===== config.mk =====
export PLATFORM = asap7
export DESIGN_NAME = axi_burst_addr_gen
export DESIGN_NICKNAME = d
export VERILOG_FILES = /design/src/rtl/axi_burst_addr_gen.sv
export SDC_FILE = /design/constraint.sdc
export NUM_CORES = 1
export LEC_CHECK = 0
export ABC_CLOCK_PERIOD_IN_PS = 305
export BUFFER_PORTS_ARGS = -buffer_cell BUFx4_ASAP7_75t_R
export CAP_MARGIN = 20
export CORE_AREA = 1.2 1.2 15.5 15.7
export CORNER = BC
export CTS_CLUSTER_DIAMETER = 40
export DETAILED_ROUTE_END_ITERATION = 8
export DIE_AREA = 0 0 16.7 16.9
export MAX_ROUTING_LAYER = M5
export PLACE_DENSITY = 0.66
export SYNTH_ARGS = -nofsm -noshare
export SYNTH_HDL_FRONTEND = slang
export SYNTH_SLANG_ARGS = --single-unit

===== constraint.sdc =====
# times in ps, capacitances in fF
create_clock -name ACLK -period 305 [get_ports ACLK]
set_input_delay 61 -clock ACLK [delete_from_list [all_inputs] [get_ports ACLK]]
set_output_delay 61 -clock ACLK [all_outputs]
set_load 0.5 [all_outputs]

===== src/rtl/axi_burst_addr_gen.sv =====
// ----------------------------------------------------------------------------
// axi_burst_addr_gen : accepts one AXI-style burst command and emits one
// address beat per handshake (FIXED / INCR / WRAP, illegal -> single err beat).
// Optional feature macro: AXI_BURST_4K_CHECK_EN (INCR 4KB-crossing is illegal)
// Revision: 1.0
// ----------------------------------------------------------------------------
`default_nettype none

module axi_burst_addr_gen #(
  parameter int ADDR_WIDTH = 32,
  parameter int DATA_WIDTH = 64,
  parameter int LEN_WIDTH  = 8
) (
  input  logic                  ACLK,
  input  logic                  ARESET,
  input  logic                  cmd_valid,
  output logic                  cmd_ready,
  input  logic [ADDR_WIDTH-1:0] cmd_addr,
  input  logic [LEN_WIDTH-1:0]  cmd_len,
  input  logic [2:0]            cmd_size,
  input  logic [1:0]            cmd_burst,
  output logic                  beat_valid,
  input  logic                  beat_ready,
  output logic [ADDR_WIDTH-1:0] beat_addr,
  output logic [LEN_WIDTH-1:0]  beat_idx,
  output logic                  beat_last,
  output logic                  beat_err
);

  localparam int       MAX_SIZE = $clog2(DATA_WIDTH / 8);
  localparam logic [1:0] BT_FIXED = 2'd0;
  localparam logic [1:0] BT_INCR  = 2'd1;
  localparam logic [1:0] BT_WRAP  = 2'd2;
  localparam logic [1:0] BT_RSV   = 2'd3;

  typedef enum logic [0:0] {IDLE = 1'b0, BURST = 1'b1} state_t;

  state_t                state_q, state_d;
  logic [ADDR_WIDTH-1:0] addr_q, addr_d;
  logic [ADDR_WIDTH-1:0] wmask_q, wmask_d;
  logic [LEN_WIDTH-1:0]  idx_q, idx_d;
  logic [LEN_WIDTH-1:0]  len_q, len_d;
  logic [2:0]            size_q, size_d;
  logic [1:0]            mode_q, mode_d;
  logic                  last_q, last_d;
  logic                  err_q, err_d;

  logic [ADDR_WIDTH-1:0] cmd_step;
  logic [ADDR_WIDTH-1:0] cmd_window;
  logic                  wrap_len_ok;
  logic                  cmd_illegal;
  logic                  cross_4k;
  logic [ADDR_WIDTH-1:0] step_q;
  logic [ADDR_WIDTH-1:0] next_addr;

  assign cmd_step    = ADDR_WIDTH'(1) << cmd_size;
  assign cmd_window  = ADDR_WIDTH'({1'b0, cmd_len} + (LEN_WIDTH+1)'(1)) << cmd_size;
  assign wrap_len_ok = (cmd_len == LEN_WIDTH'(1)) || (cmd_len == LEN_WIDTH'(3)) ||
                       (cmd_len == LEN_WIDTH'(7)) || (cmd_len == LEN_WIDTH'(15));

`ifdef AXI_BURST_4K_CHECK_EN
  localparam int CW = LEN_WIDTH + 16;
  logic [11:0]   step_mask_12;
  logic [CW-1:0] span_end;
  assign step_mask_12 = 12'(cmd_step - ADDR_WIDTH'(1));
  assign span_end     = CW'(cmd_addr[11:0] & ~step_mask_12) +
                        ((CW'(cmd_len) + CW'(1)) << cmd_size);
  assign cross_4k     = (cmd_burst == BT_INCR) && (span_end > CW'(4096));
`else
  assign cross_4k = 1'b0;
`endif

  assign cmd_illegal = (cmd_burst == BT_RSV) || (cmd_size > 3'(MAX_SIZE)) || cross_4k ||
                       ((cmd_burst == BT_WRAP) &&
                        (!wrap_len_ok || ((cmd_addr & (cmd_step - ADDR_WIDTH'(1))) != '0)));

  // Beats after the first are size-aligned, so WRAP can splice the low bits
  // of addr+step into the window base instead of comparing against its end.
  assign step_q = ADDR_WIDTH'(1) << size_q;
  always_comb begin
    next_addr = addr_q;
    case (mode_q)
      BT_FIXED: next_addr = addr_q;
      BT_INCR:  next_addr = (addr_q & ~(step_q - ADDR_WIDTH'(1))) + step_q;
      default:  next_addr = (addr_q & ~wmask_q) | ((addr_q + step_q) & wmask_q);
    endcase
  end

  always_comb begin
    state_d = state_q;
    addr_d  = addr_q;
    wmask_d = wmask_q;
    idx_d   = idx_q;
    len_d   = len_q;
    size_d  = size_q;
    mode_d  = mode_q;
    last_d  = last_q;
    err_d   = err_q;
    case (state_q)
      IDLE: begin
        if (cmd_valid) begin
          state_d = BURST;
          addr_d  = cmd_addr;
          wmask_d = cmd_window - ADDR_WIDTH'(1);
          idx_d   = '0;
          len_d   = cmd_len;
          size_d  = cmd_size;
          mode_d  = cmd_burst;
          err_d   = cmd_illegal;
          last_d  = cmd_illegal || (cmd_len == '0);
        end
      end
      default: begin
        if (beat_ready) begin
          if (last_q) begin
            state_d = IDLE;
            last_d  = 1'b0;
            err_d   = 1'b0;
          end else begin
            addr_d = next_addr;
            idx_d  = idx_q + LEN_WIDTH'(1);
            last_d = ((idx_q + LEN_WIDTH'(1)) == len_q);
          end
        end
      end
    endcase
  end

  always_ff @(posedge ACLK or posedge ARESET) begin
    if (ARESET) begin
      state_q <= IDLE;
      addr_q  <= '0;
      wmask_q <= '0;
      idx_q   <= '0;
      len_q   <= '0;
      size_q  <= '0;
      mode_q  <= '0;
      last_q  <= 1'b0;
      err_q   <= 1'b0;
    end else begin
      state_q <= state_d;
      addr_q  <= addr_d;
      wmask_q <= wmask_d;
      idx_q   <= idx_d;
      len_q   <= len_d;
      size_q  <= size_d;
      mode_q  <= mode_d;
      last_q  <= last_d;
      err_q   <= err_d;
    end
  end

  assign cmd_ready  = (state_q == IDLE);
  assign beat_valid = (state_q == BURST);
  assign beat_addr  = addr_q;
  assign beat_idx   = idx_q;
  assign beat_last  = last_q;
  assign beat_err   = err_q;

endmodule

`default_nettype wire

**After elaboration in Yosys (flattened, before gate mapping)**

Cells that the tools add are included.

- Register bits: 88
- Latch bits: 0
- Bits in writable memories: 0
- Memory bits (read-only): 0
- Input bits: 49
- Output and inout port bits: 44
- Word-level logic and storage cells: 79
- Memories kept: 0

- Add/subtract/negate cells: 7
- Multiply operators: 0
- Div/mod/pow operators: 0
- $lt $le $gt $ge: 1
- Equality and inequality tests: 12
- Shifts and indexed selects: 3
- Mux-type cells: 21
- Bitwise operators: 8
- Reduce and logical (&&, ||, !) cells: 18

Operators with widths:

| kind | number |
|---|---|
| 32-bit AND | 4 |
| 32-bit two-way mux | 4 |
| 32-bit by 1-bit subtractor with 32-bit output (second input constant) | 3 |
| 32-bit adder | 2 |
| 32-bit inverter | 2 |
| 32-bit case mux with 2 select lines | 1 |
| 1-bit by 3-bit << shifter with 32-bit output (first input constant) | 2 |
| 8-bit two-way mux | 4 |
| 32-bit bitwise OR | 1 |
| 32-bit nonzero test | 1 |
| 9-bit by 3-bit << shifter with 32-bit output | 1 |
| 1-bit two-way mux | 12 |
| 8-bit by 1-bit adder with 9-bit output (second input constant) | 1 |
| 8-bit by 1-bit adder with 8-bit output (second input constant) | 1 |
| 8-bit by 1-bit == test with 1-bit output (second input constant) | 1 |
| 8-bit by 2-bit == test with 1-bit output (second input constant) | 1 |
| 8-bit by 3-bit == test with 1-bit output (second input constant) | 1 |
| 8-bit by 4-bit == test with 1-bit output (second input constant) | 1 |
| 8-bit == test | 1 |
| 8-bit logical NOT | 1 |
| 1-bit logical OR | 7 |
| 2-bit inequality test (second input constant) | 3 |
| 3-bit AND reduction | 2 |
| 2-bit == test (second input constant) | 2 |
| other kinds (10) | 11 |

**Logic depth before layout (Yosys ltp)**

Gate-level depths: netlist of run 1.

- Depth after elaboration: 11
- Gate-level depth with buffers: 10
- Gate-level depth less buffers: 8

**Worst setup path before layout of run 1**

Ideal clock, no wire load.

- Path type: input -> register
- Start: input port cmd_len[3]
- End: register wmask_q[14]
- Library setup time: 14.7 ps
- Arrival time: 274.4 ps
- Required time: 290.3 ps
- Slack: 15.9 ps
- Stages on the path: 10
- Buffers on the path: 2
- Cells stage by stage: BUFx6f > AND4x2 > BUFx12f > NOR3x1 > OR5x2 > AO31x2 > NAND3x1 > OR4x2 > OA31x2 > OA31x2

- Word-level cells in the longest chain between the ends: 3

RTL lines:

| item | RTL line | text |
|---|---|---|
| from (decl) | 19 | `input logic [LEN_WIDTH-1:0] cmd_len,` |
| 8-bit by 1-bit adder with 9-bit output | 57 | `assign cmd_window = ADDR_WIDTH'({1'b0, cmd_len} + (LEN_WIDTH+1)'(1)) << cmd_size;` |
| 9-bit by 3-bit << shifter with 32-bit output | 57 |  |
| 32-bit by 1-bit subtractor with 32-bit output | 104 | `wmask_d = cmd_window - ADDR_WIDTH'(1);` |
| to (signal assigned) | 143 | `wmask_q <= wmask_d;` |
| to (decl) | 40 | `logic [ADDR_WIDTH-1:0] wmask_q, wmask_d;` |

Every way passes these cells.
A chain may end at the register's enable or synchronous reset.

**Worst setup path in the final report of run 1**

- Start: register size_q[2]
- End: register addr_q[31], in the netlist beat_addr[31]

- Word-level cells in the longest chain between the ends: 9
- Elaborated cells on any way between the ends: 12
- Classes of those cells: 3 x add/sub; 1 x shift; 4 x mux; 4 x bitwise

RTL lines:

| item | RTL line | text |
|---|---|---|
| from (decl) | 43 | `logic [2:0] size_q, size_d;` |
| from (signal assigned) | 146 | `size_q <= size_d;` |
| 1-bit by 3-bit << shifter with 32-bit output (*) | 79 | `assign step_q = ADDR_WIDTH'(1) << size_q;` |
| 32-bit by 1-bit subtractor with 32-bit output | 84 | `BT_INCR: next_addr = (addr_q & ~(step_q - ADDR_WIDTH'(1))) + step_q;` |
| 32-bit inverter | 84 |  |
| 32-bit AND | 84 |  |
| 32-bit adder | 84 |  |
| 32-bit case mux with 2 select lines (*) | 82 | `case (mode_q)` |
| 32-bit two-way mux (*) | 115 | `if (last_q) begin` |
| 32-bit two-way mux (*) | 114 | `if (beat_ready) begin` |
| 32-bit two-way mux (*) | 99 | `case (state_q)` |
| to (signal assigned) | 142 | `addr_q <= addr_d;` |
| to (decl) | 39 | `logic [ADDR_WIDTH-1:0] addr_q, addr_d;` |

Mark *: on every way between the ends. The rest lies on a longest branch, timed or not. The select of a mux whose other input is x is not followed.

==> results of run 1 <==
==> flip-flops by register name, indices dropped and copies added (netlist names) <==
name / flops
beat_addr: 32
mode_q: 2
wmask_q: 15
len_q: 8
size_q: 3
beat_err: 1
beat_last: 1
beat_valid: 1
beat_idx: 8
==> layout make-up <==
class,count,area [µm²]
fill,1090,96.3
sequential,71,26.9
clock buffer,10,0.991
inverter,75,3.31
multi-input combinational,516,56.1
timing repair buffer,136,13.5
tie,71,3.11
clock inverter,6,0.744
tap,106,3.09
==> cells in the final DEF, fill, tap and decap left out, types with 15 or more instances in the layout <==
cell type	synthesis	layout
BUFx4	1	101
AO21x1	75	75
INVx1	74	73
DFFASRHQNx1	71	71
TIEHIx1	1	71
NAND2x1	51	51
OA21x2	51	51
AND3x1	43	43
BUFx3	4	40
OR3x1	33	33
AND2x2	26	26
XNOR2x2	25	25
NOR2x1	22	22
AOI21x1	20	20
AO32x1	19	19
OR4x1	17	17
OR2x2	15	15
==> how the worst min path moves through the flow <==
stage,end,slack [ps],cells after the start
after floorplan,wmask_q[6],38,1
final,beat_addr[12],30,3
after CTS,beat_addr[12],28,3
after detailed placement,wmask_q[1],41,1
after global placement,wmask_q[1],41,1
after global routing,beat_addr[12],28,3
==> stage by stage <==
step,instances,total power (W),worst slack (ps),hold WS [ps]
floorplan,781,0.00201,15.9,38.0
global placement,975,0.00233,2.54,40.8
detailed placement,975,0.00235,0.838,41.1
CTS,991,0.00258,14.0,28.4
global route,991,0.00268,6.31,27.7
finish,991,0.00258,12.1,30.4
==> critical path, cell delays in order (launching register included) <==
cell and delay [ps]:
DFFASRHQNx1 65, INVx1 28, OR4x1 35, AO31x2 18, AO211x2 25, OR5x1 42
OR5x1 38, OAI21x1 7, AO32x1 21
==> kinds of logic (layout without fill, tap and decap cells) <==
group	count (synthesis)	in the layout	share of synthesized area
other cells	1	71	0.000484
compound gates	236	236	0.302
buf+inv	123	227	0.0816
flops	71	71	0.298
simple gates	251	251	0.267
xor+xnor	29	29	0.0516
==> metal layers <==
metal	share of wire	routed length (µm)
M5	0.028	61
M3	0.50	1070
M2	0.40	846
M6	0	0
M4	0.074	158
M7	0	0
==> power groups by stage <==
stage / clock network (W) / logic [W] / registers [W]
6_report: 0.000233 / 0.00160 / 0.000753
5_1_grt: 0.000247 / 0.00167 / 0.000766
4_1_cts: 0.000236 / 0.00160 / 0.000751
3_5_place_dp: 0 / 0.00159 / 0.000762
3_3_place_gp: 0 / 0.00158 / 0.000758
2_1_floorplan: 0 / 0.00128 / 0.000734
==> flow_metrics.env, run 1 <==
export IMPL_status="finished clean"
export IMPL_synth_top_area_cell="DFFASRHQNx1"
export IMPL_fin_crit_ps=293
export IMPL_cts_buffers=9
export IMPL_yosys_area_top_type_share=0.298
export IMPL_r2r_slack_ps=12
export IMPL_combPwrFrac=0.619
export IMPL_synth_cell_types=53
export IMPL_gp_congestion=0.640
export IMPL_synth_warnings=1
export IMPL_ant_nets=0
export IMPL_p_per_area_nw_per_um2=24000
export IMPL_seq_area_frac_synth=0.298
export IMPL_hp_start="cmd_addr[12]"
export IMPL_ctsResizeCount=0
export IMPL_setup_viol=0
export IMPL_grt_busiest_layer="M2"
export IMPL_syn_avg_cell_area_um2=0.127
export IMPL_cts_tree="done"
export IMPL_path_class="reg2reg"
export IMPL_hp_class="in2reg"
export IMPL_cp_data_arrival_time_ps=329
export IMPL_internal_power_w=0.00151
export IMPL_power_frac_clock=0.090
export IMPL_r2r_end="beat_addr[31]"
export IMPL_peakVddDrop_mv=6.88
export IMPL_start_util=0.443
export IMPL_power_leakage_nw=59.1
export IMPL_dpl_cell_area_um2=106
export IMPL_grt_overflow_total=0
export IMPL_grtUsagem4=0.0149
export IMPL_grt_pass1_wl_um=3400
export IMPL_clock_sinks=71
export IMPL_p_sw_frac=0.414
export IMPL_worstSetupEndpointType="register"
export IMPL_die_x_um=16.7
export IMPL_drive_above_1_share=0.348
export IMPL_clock_skew_ps=4.22
export IMPL_syn_inst=711
export IMPL_drc=0
export IMPL_cp_max_fo=9
export IMPL_slew_headroom=0.571
export IMPL_grtUsagem3=0.189
export IMPL_max_freq_mhz=3410
export IMPL_finalHoldViolCount=0
export IMPL_die_y_um=16.9
export IMPL_port_buffer_count=92
export IMPL_setup_tns_ps=0
export IMPL_ys_top_cells_by_count="75 x AO21x1, 74 x INVx1, 71 x DFFASRHQNx1"
export IMPL_worst_pin_slew_ps=137
export IMPL_grt_use_m2=0.212
export IMPL_reg2reg_from="size_q[2]"
export IMPL_worstRegToRegCells=8
export IMPL_maxCapViolations=0
export IMPL_p_sw_w=0.00107
export IMPL_hpwl_um=1630
export IMPL_path_clk_slew_ps=20
export IMPL_grt_pass1_vias=6896
export IMPL_synthTopCellsByArea="DFFASRHQNx1 30%, AO21x1 7.3%, OA21x2 5.8%"
export IMPL_report_final_slew_viol_count=0
export IMPL_grt_usage=0.118
export IMPL_cts_setup_buffers=0
export IMPL_post_route_util=0.528
export IMPL_postCtsHoldBufs=0
export IMPL_crit_start="size_q[2]"
export IMPL_finish_instance_area_um2=108
export IMPL_post_synth_top_count_cell="AO21x1"
export IMPL_cts_root_buffer="BUFx4"
export IMPL_dr_pass1_iters=4
export IMPL_required_ps=341
export IMPL_finalNetCount=929
export IMPL_synth_ff_type="DFFASRHQNx1"
export IMPL_die_area_um2=282
export IMPL_seqPwrFrac=0.291
export IMPL_synth_area_um2=90.4
export IMPL_n_antenna_cell=0
export IMPL_clock_latency_ps=49
export IMPL_area_growth_pct=19.1
export IMPL_drtIter0Drc=194
export IMPL_wl_um=2140
export IMPL_design_core_area_um2=204
export IMPL_finalCritPeriodShare=0.960
export IMPL_cts_buffer_depth=2
export IMPL_ys_seq_elements=71
export IMPL_cp_start_kind="register"
export IMPL_grt_max_degree=45
export IMPL_via_count=7509
export IMPL_synthArstFlopShare=1.00
export IMPL_avgViaCountPerCell=7.58
export IMPL_cts_max_level=3
export IMPL_detail_route_wl_per_cell_um=2.16
export IMPL_rsz0062_at_grt="no"
export IMPL_crit_path_end="beat_addr[31]"
export IMPL_rows=53
export IMPL_io_pin_count=93
Note: power is estimated with default switching activity, not from simulation.
==> inputs of run 2 (changes only) <==
--- a/config.mk
+++ b/config.mk
@@ -14,7 +14,7 @@
 export DETAILED_ROUTE_END_ITERATION = 8
 export DIE_AREA = 0 0 16.7 16.9
 export MAX_ROUTING_LAYER = M5
-export PLACE_DENSITY = 0.66
+export PLACE_DENSITY_LB_ADDON = 0.12
 export SYNTH_ARGS = -nofsm -noshare
 export SYNTH_HDL_FRONTEND = slang
 export SYNTH_SLANG_ARGS = --single-unit
==> flow_metrics.env, run 2 (synthesized netlist as in run 1, its figures left out) <==
export IMPL_cp_data_arrival_time_ps=333
export IMPL_ctsResizeCount=0
export IMPL_rsz0062_at_grt="no"
export IMPL_final_cell_mix="101 x BUFx4, 75 x AO21x1, 73 x INVx1"
export IMPL_seqPwrFrac=0.290
export IMPL_post_route_util=0.530
export IMPL_grtUsagem3=0.196
export IMPL_path_class="reg2reg"
export IMPL_cts_setup_buffers=0
export IMPL_p_sw_frac=0.413
export IMPL_r2r_slack_ps=8
export IMPL_ant_nets=0
export IMPL_maxCapViolations=0
export IMPL_power_frac_clock=0.093
export IMPL_area_growth_pct=19.6
export IMPL_hpwl_um=1690
export IMPL_worstSetupEndpointType="register"
export IMPL_hp_class="in2reg"
export IMPL_postCtsHoldBufs=0
export IMPL_crit_path_cell_trace="BUFx3 > OA21x2 > OR3x1 > AO31x2 > AO211x2 > OR5x1 > OR5x1 > OAI21x1 > AO32x1"
export IMPL_clock_skew_ps=3.58
export IMPL_port_buffer_count=92
export IMPL_finalCritPeriodShare=0.973
export IMPL_die_x_um=16.7
export IMPL_grt_usage=0.123
export IMPL_cts_buffer_depth=2
export IMPL_finish_instance_area_um2=108
export IMPL_rows=53
export IMPL_internal_power_w=0.00153
export IMPL_cpPeakStageDelay_ps=55
export IMPL_holdWs_ps=30.5
export IMPL_report_final_slew_viol_count=0
export IMPL_cts_tree="done"
export IMPL_drtIter0Drc=217
export IMPL_via_count=7486
export IMPL_die_area_um2=282
export IMPL_p_per_area_nw_per_um2=24100
export IMPL_slowest_stage="DFFASRHQNx1"
export IMPL_largest_reg_flops=32
export IMPL_cts_root_buffer="BUFx4"
export IMPL_layout_commonest_cell="BUFx4"
export IMPL_grt_max_degree=37
export IMPL_power_leakage_nw=59.4
export IMPL_peakVddDrop_mv=7.38
export IMPL_die_y_um=16.9
export IMPL_gp_congestion=0.598
export IMPL_avgViaCountPerCell=7.53
export IMPL_worst_pin_slew_ps=122
export IMPL_grt_overflow_total=0
export IMPL_crit_top_cell="OR5x1"
export IMPL_finalHoldViolCount=0
export IMPL_required_ps=341
export IMPL_start_util=0.443
export IMPL_clock_latency_ps=48
export IMPL_path_clk_slew_ps=18
export IMPL_cp_start_kind="register"
export IMPL_cts_buffers=9
export IMPL_drive_above_1_share=0.350
export IMPL_slew_headroom=0.619
export IMPL_setup_viol=0
export IMPL_cts_max_level=3
export IMPL_design_core_area_um2=204
export IMPL_combPwrFrac=0.617
export IMPL_grtUsagem4=0.0180
export IMPL_io_pin_count=93
export IMPL_dr_pass1_iters=4
export IMPL_fin_crit_ps=297
export IMPL_max_freq_mhz=3370
export IMPL_finalPower_w=0.00260
export IMPL_grt_use_m2=0.219
export IMPL_clock_sinks=71
export IMPL_finalNetCount=932
export IMPL_grt_pass1_wl_um=3500
export IMPL_n_antenna_cell=0
export IMPL_grt_pass1_vias=7006
export IMPL_drc=0
export IMPL_cp_max_fo=11
export IMPL_detail_route_wl_per_cell_um=2.22
export IMPL_p_sw_w=0.00108
export IMPL_dpl_cell_area_um2=106
export IMPL_grt_busiest_layer="M2"
export IMPL_status="finished clean"
export IMPL_wl_um=2200
==> run 2: cell count changes in the layout (fill, tap and decap cells not counted), sizes merged <==
| cell | delta |
|---|---|
| BUF | +3 |
==> run 2: cell type report <==
cell class                      instances  area, µm²
Sequential cell                        71       26.9
Inverter                               75       3.31
Clock inverter                          6      0.729
Tie cell                               71       3.11
Tap cell                              106       3.09
Clock buffer                           10       1.09
Fill cell                            1113       95.9
Multi-Input combinational cell        516       56.1
Timing Repair Buffer                  139       13.8
==> run 2: metrics by stage <==
| stage | cells | setup TNS (ps) | setup WS [ps] |
|---|---|---|---|
| 2_1_floorplan | 781 | 0 | 15.9 |
| 3_3_place_gp | 978 | 0 | 1.06 |
| 3_5_place_dp | 978 | -0.785 | -0.785 |
| 4_1_cts | 994 | 0 | 10.3 |
| 5_1_grt | 994 | 0 | 3.27 |
| 6_report | 994 | 0 | 8.17 |
==> run 2: metal layers <==
layer	routed length, µm	vias up
M5	67	0
M3	1110	413
M6	0	0
M4	153	70
M7	0	-
M1	-	2846
M2	872	4157
==> run 2: final timing paths <==
check,start,to,cells after the start
worst min register to register,wmask_q[6],wmask_q[6],1
max in group asynchronous,ARESET,wmask_q[7],3
min in group asynchronous,ARESET,beat_addr[29],2
worst max-delay path,size_q[0],beat_addr[31],9
worst max register to register,size_q[0],beat_addr[31],9
worst min-delay path,cmd_addr[12],beat_addr[12],3
==> run 2: critical path, delay by kind of cell (launching register included) <==
family / cells / cell delay, ps
compound gates: 5 / 97
buf+inv: 1 / 25
simple gates: 3 / 103
flops: 1 / 55
==> run 2: power groups by stage <==
stage	clock, W	sequential, W	combinational, W
after floorplan	0	0.000734	0.00128
after global placement	0	0.000761	0.00159
after detailed placement	0	0.000763	0.00160
after CTS	0.000245	0.000753	0.00161
after global routing	0.000256	0.000766	0.00168
final	0.000243	0.000754	0.00161
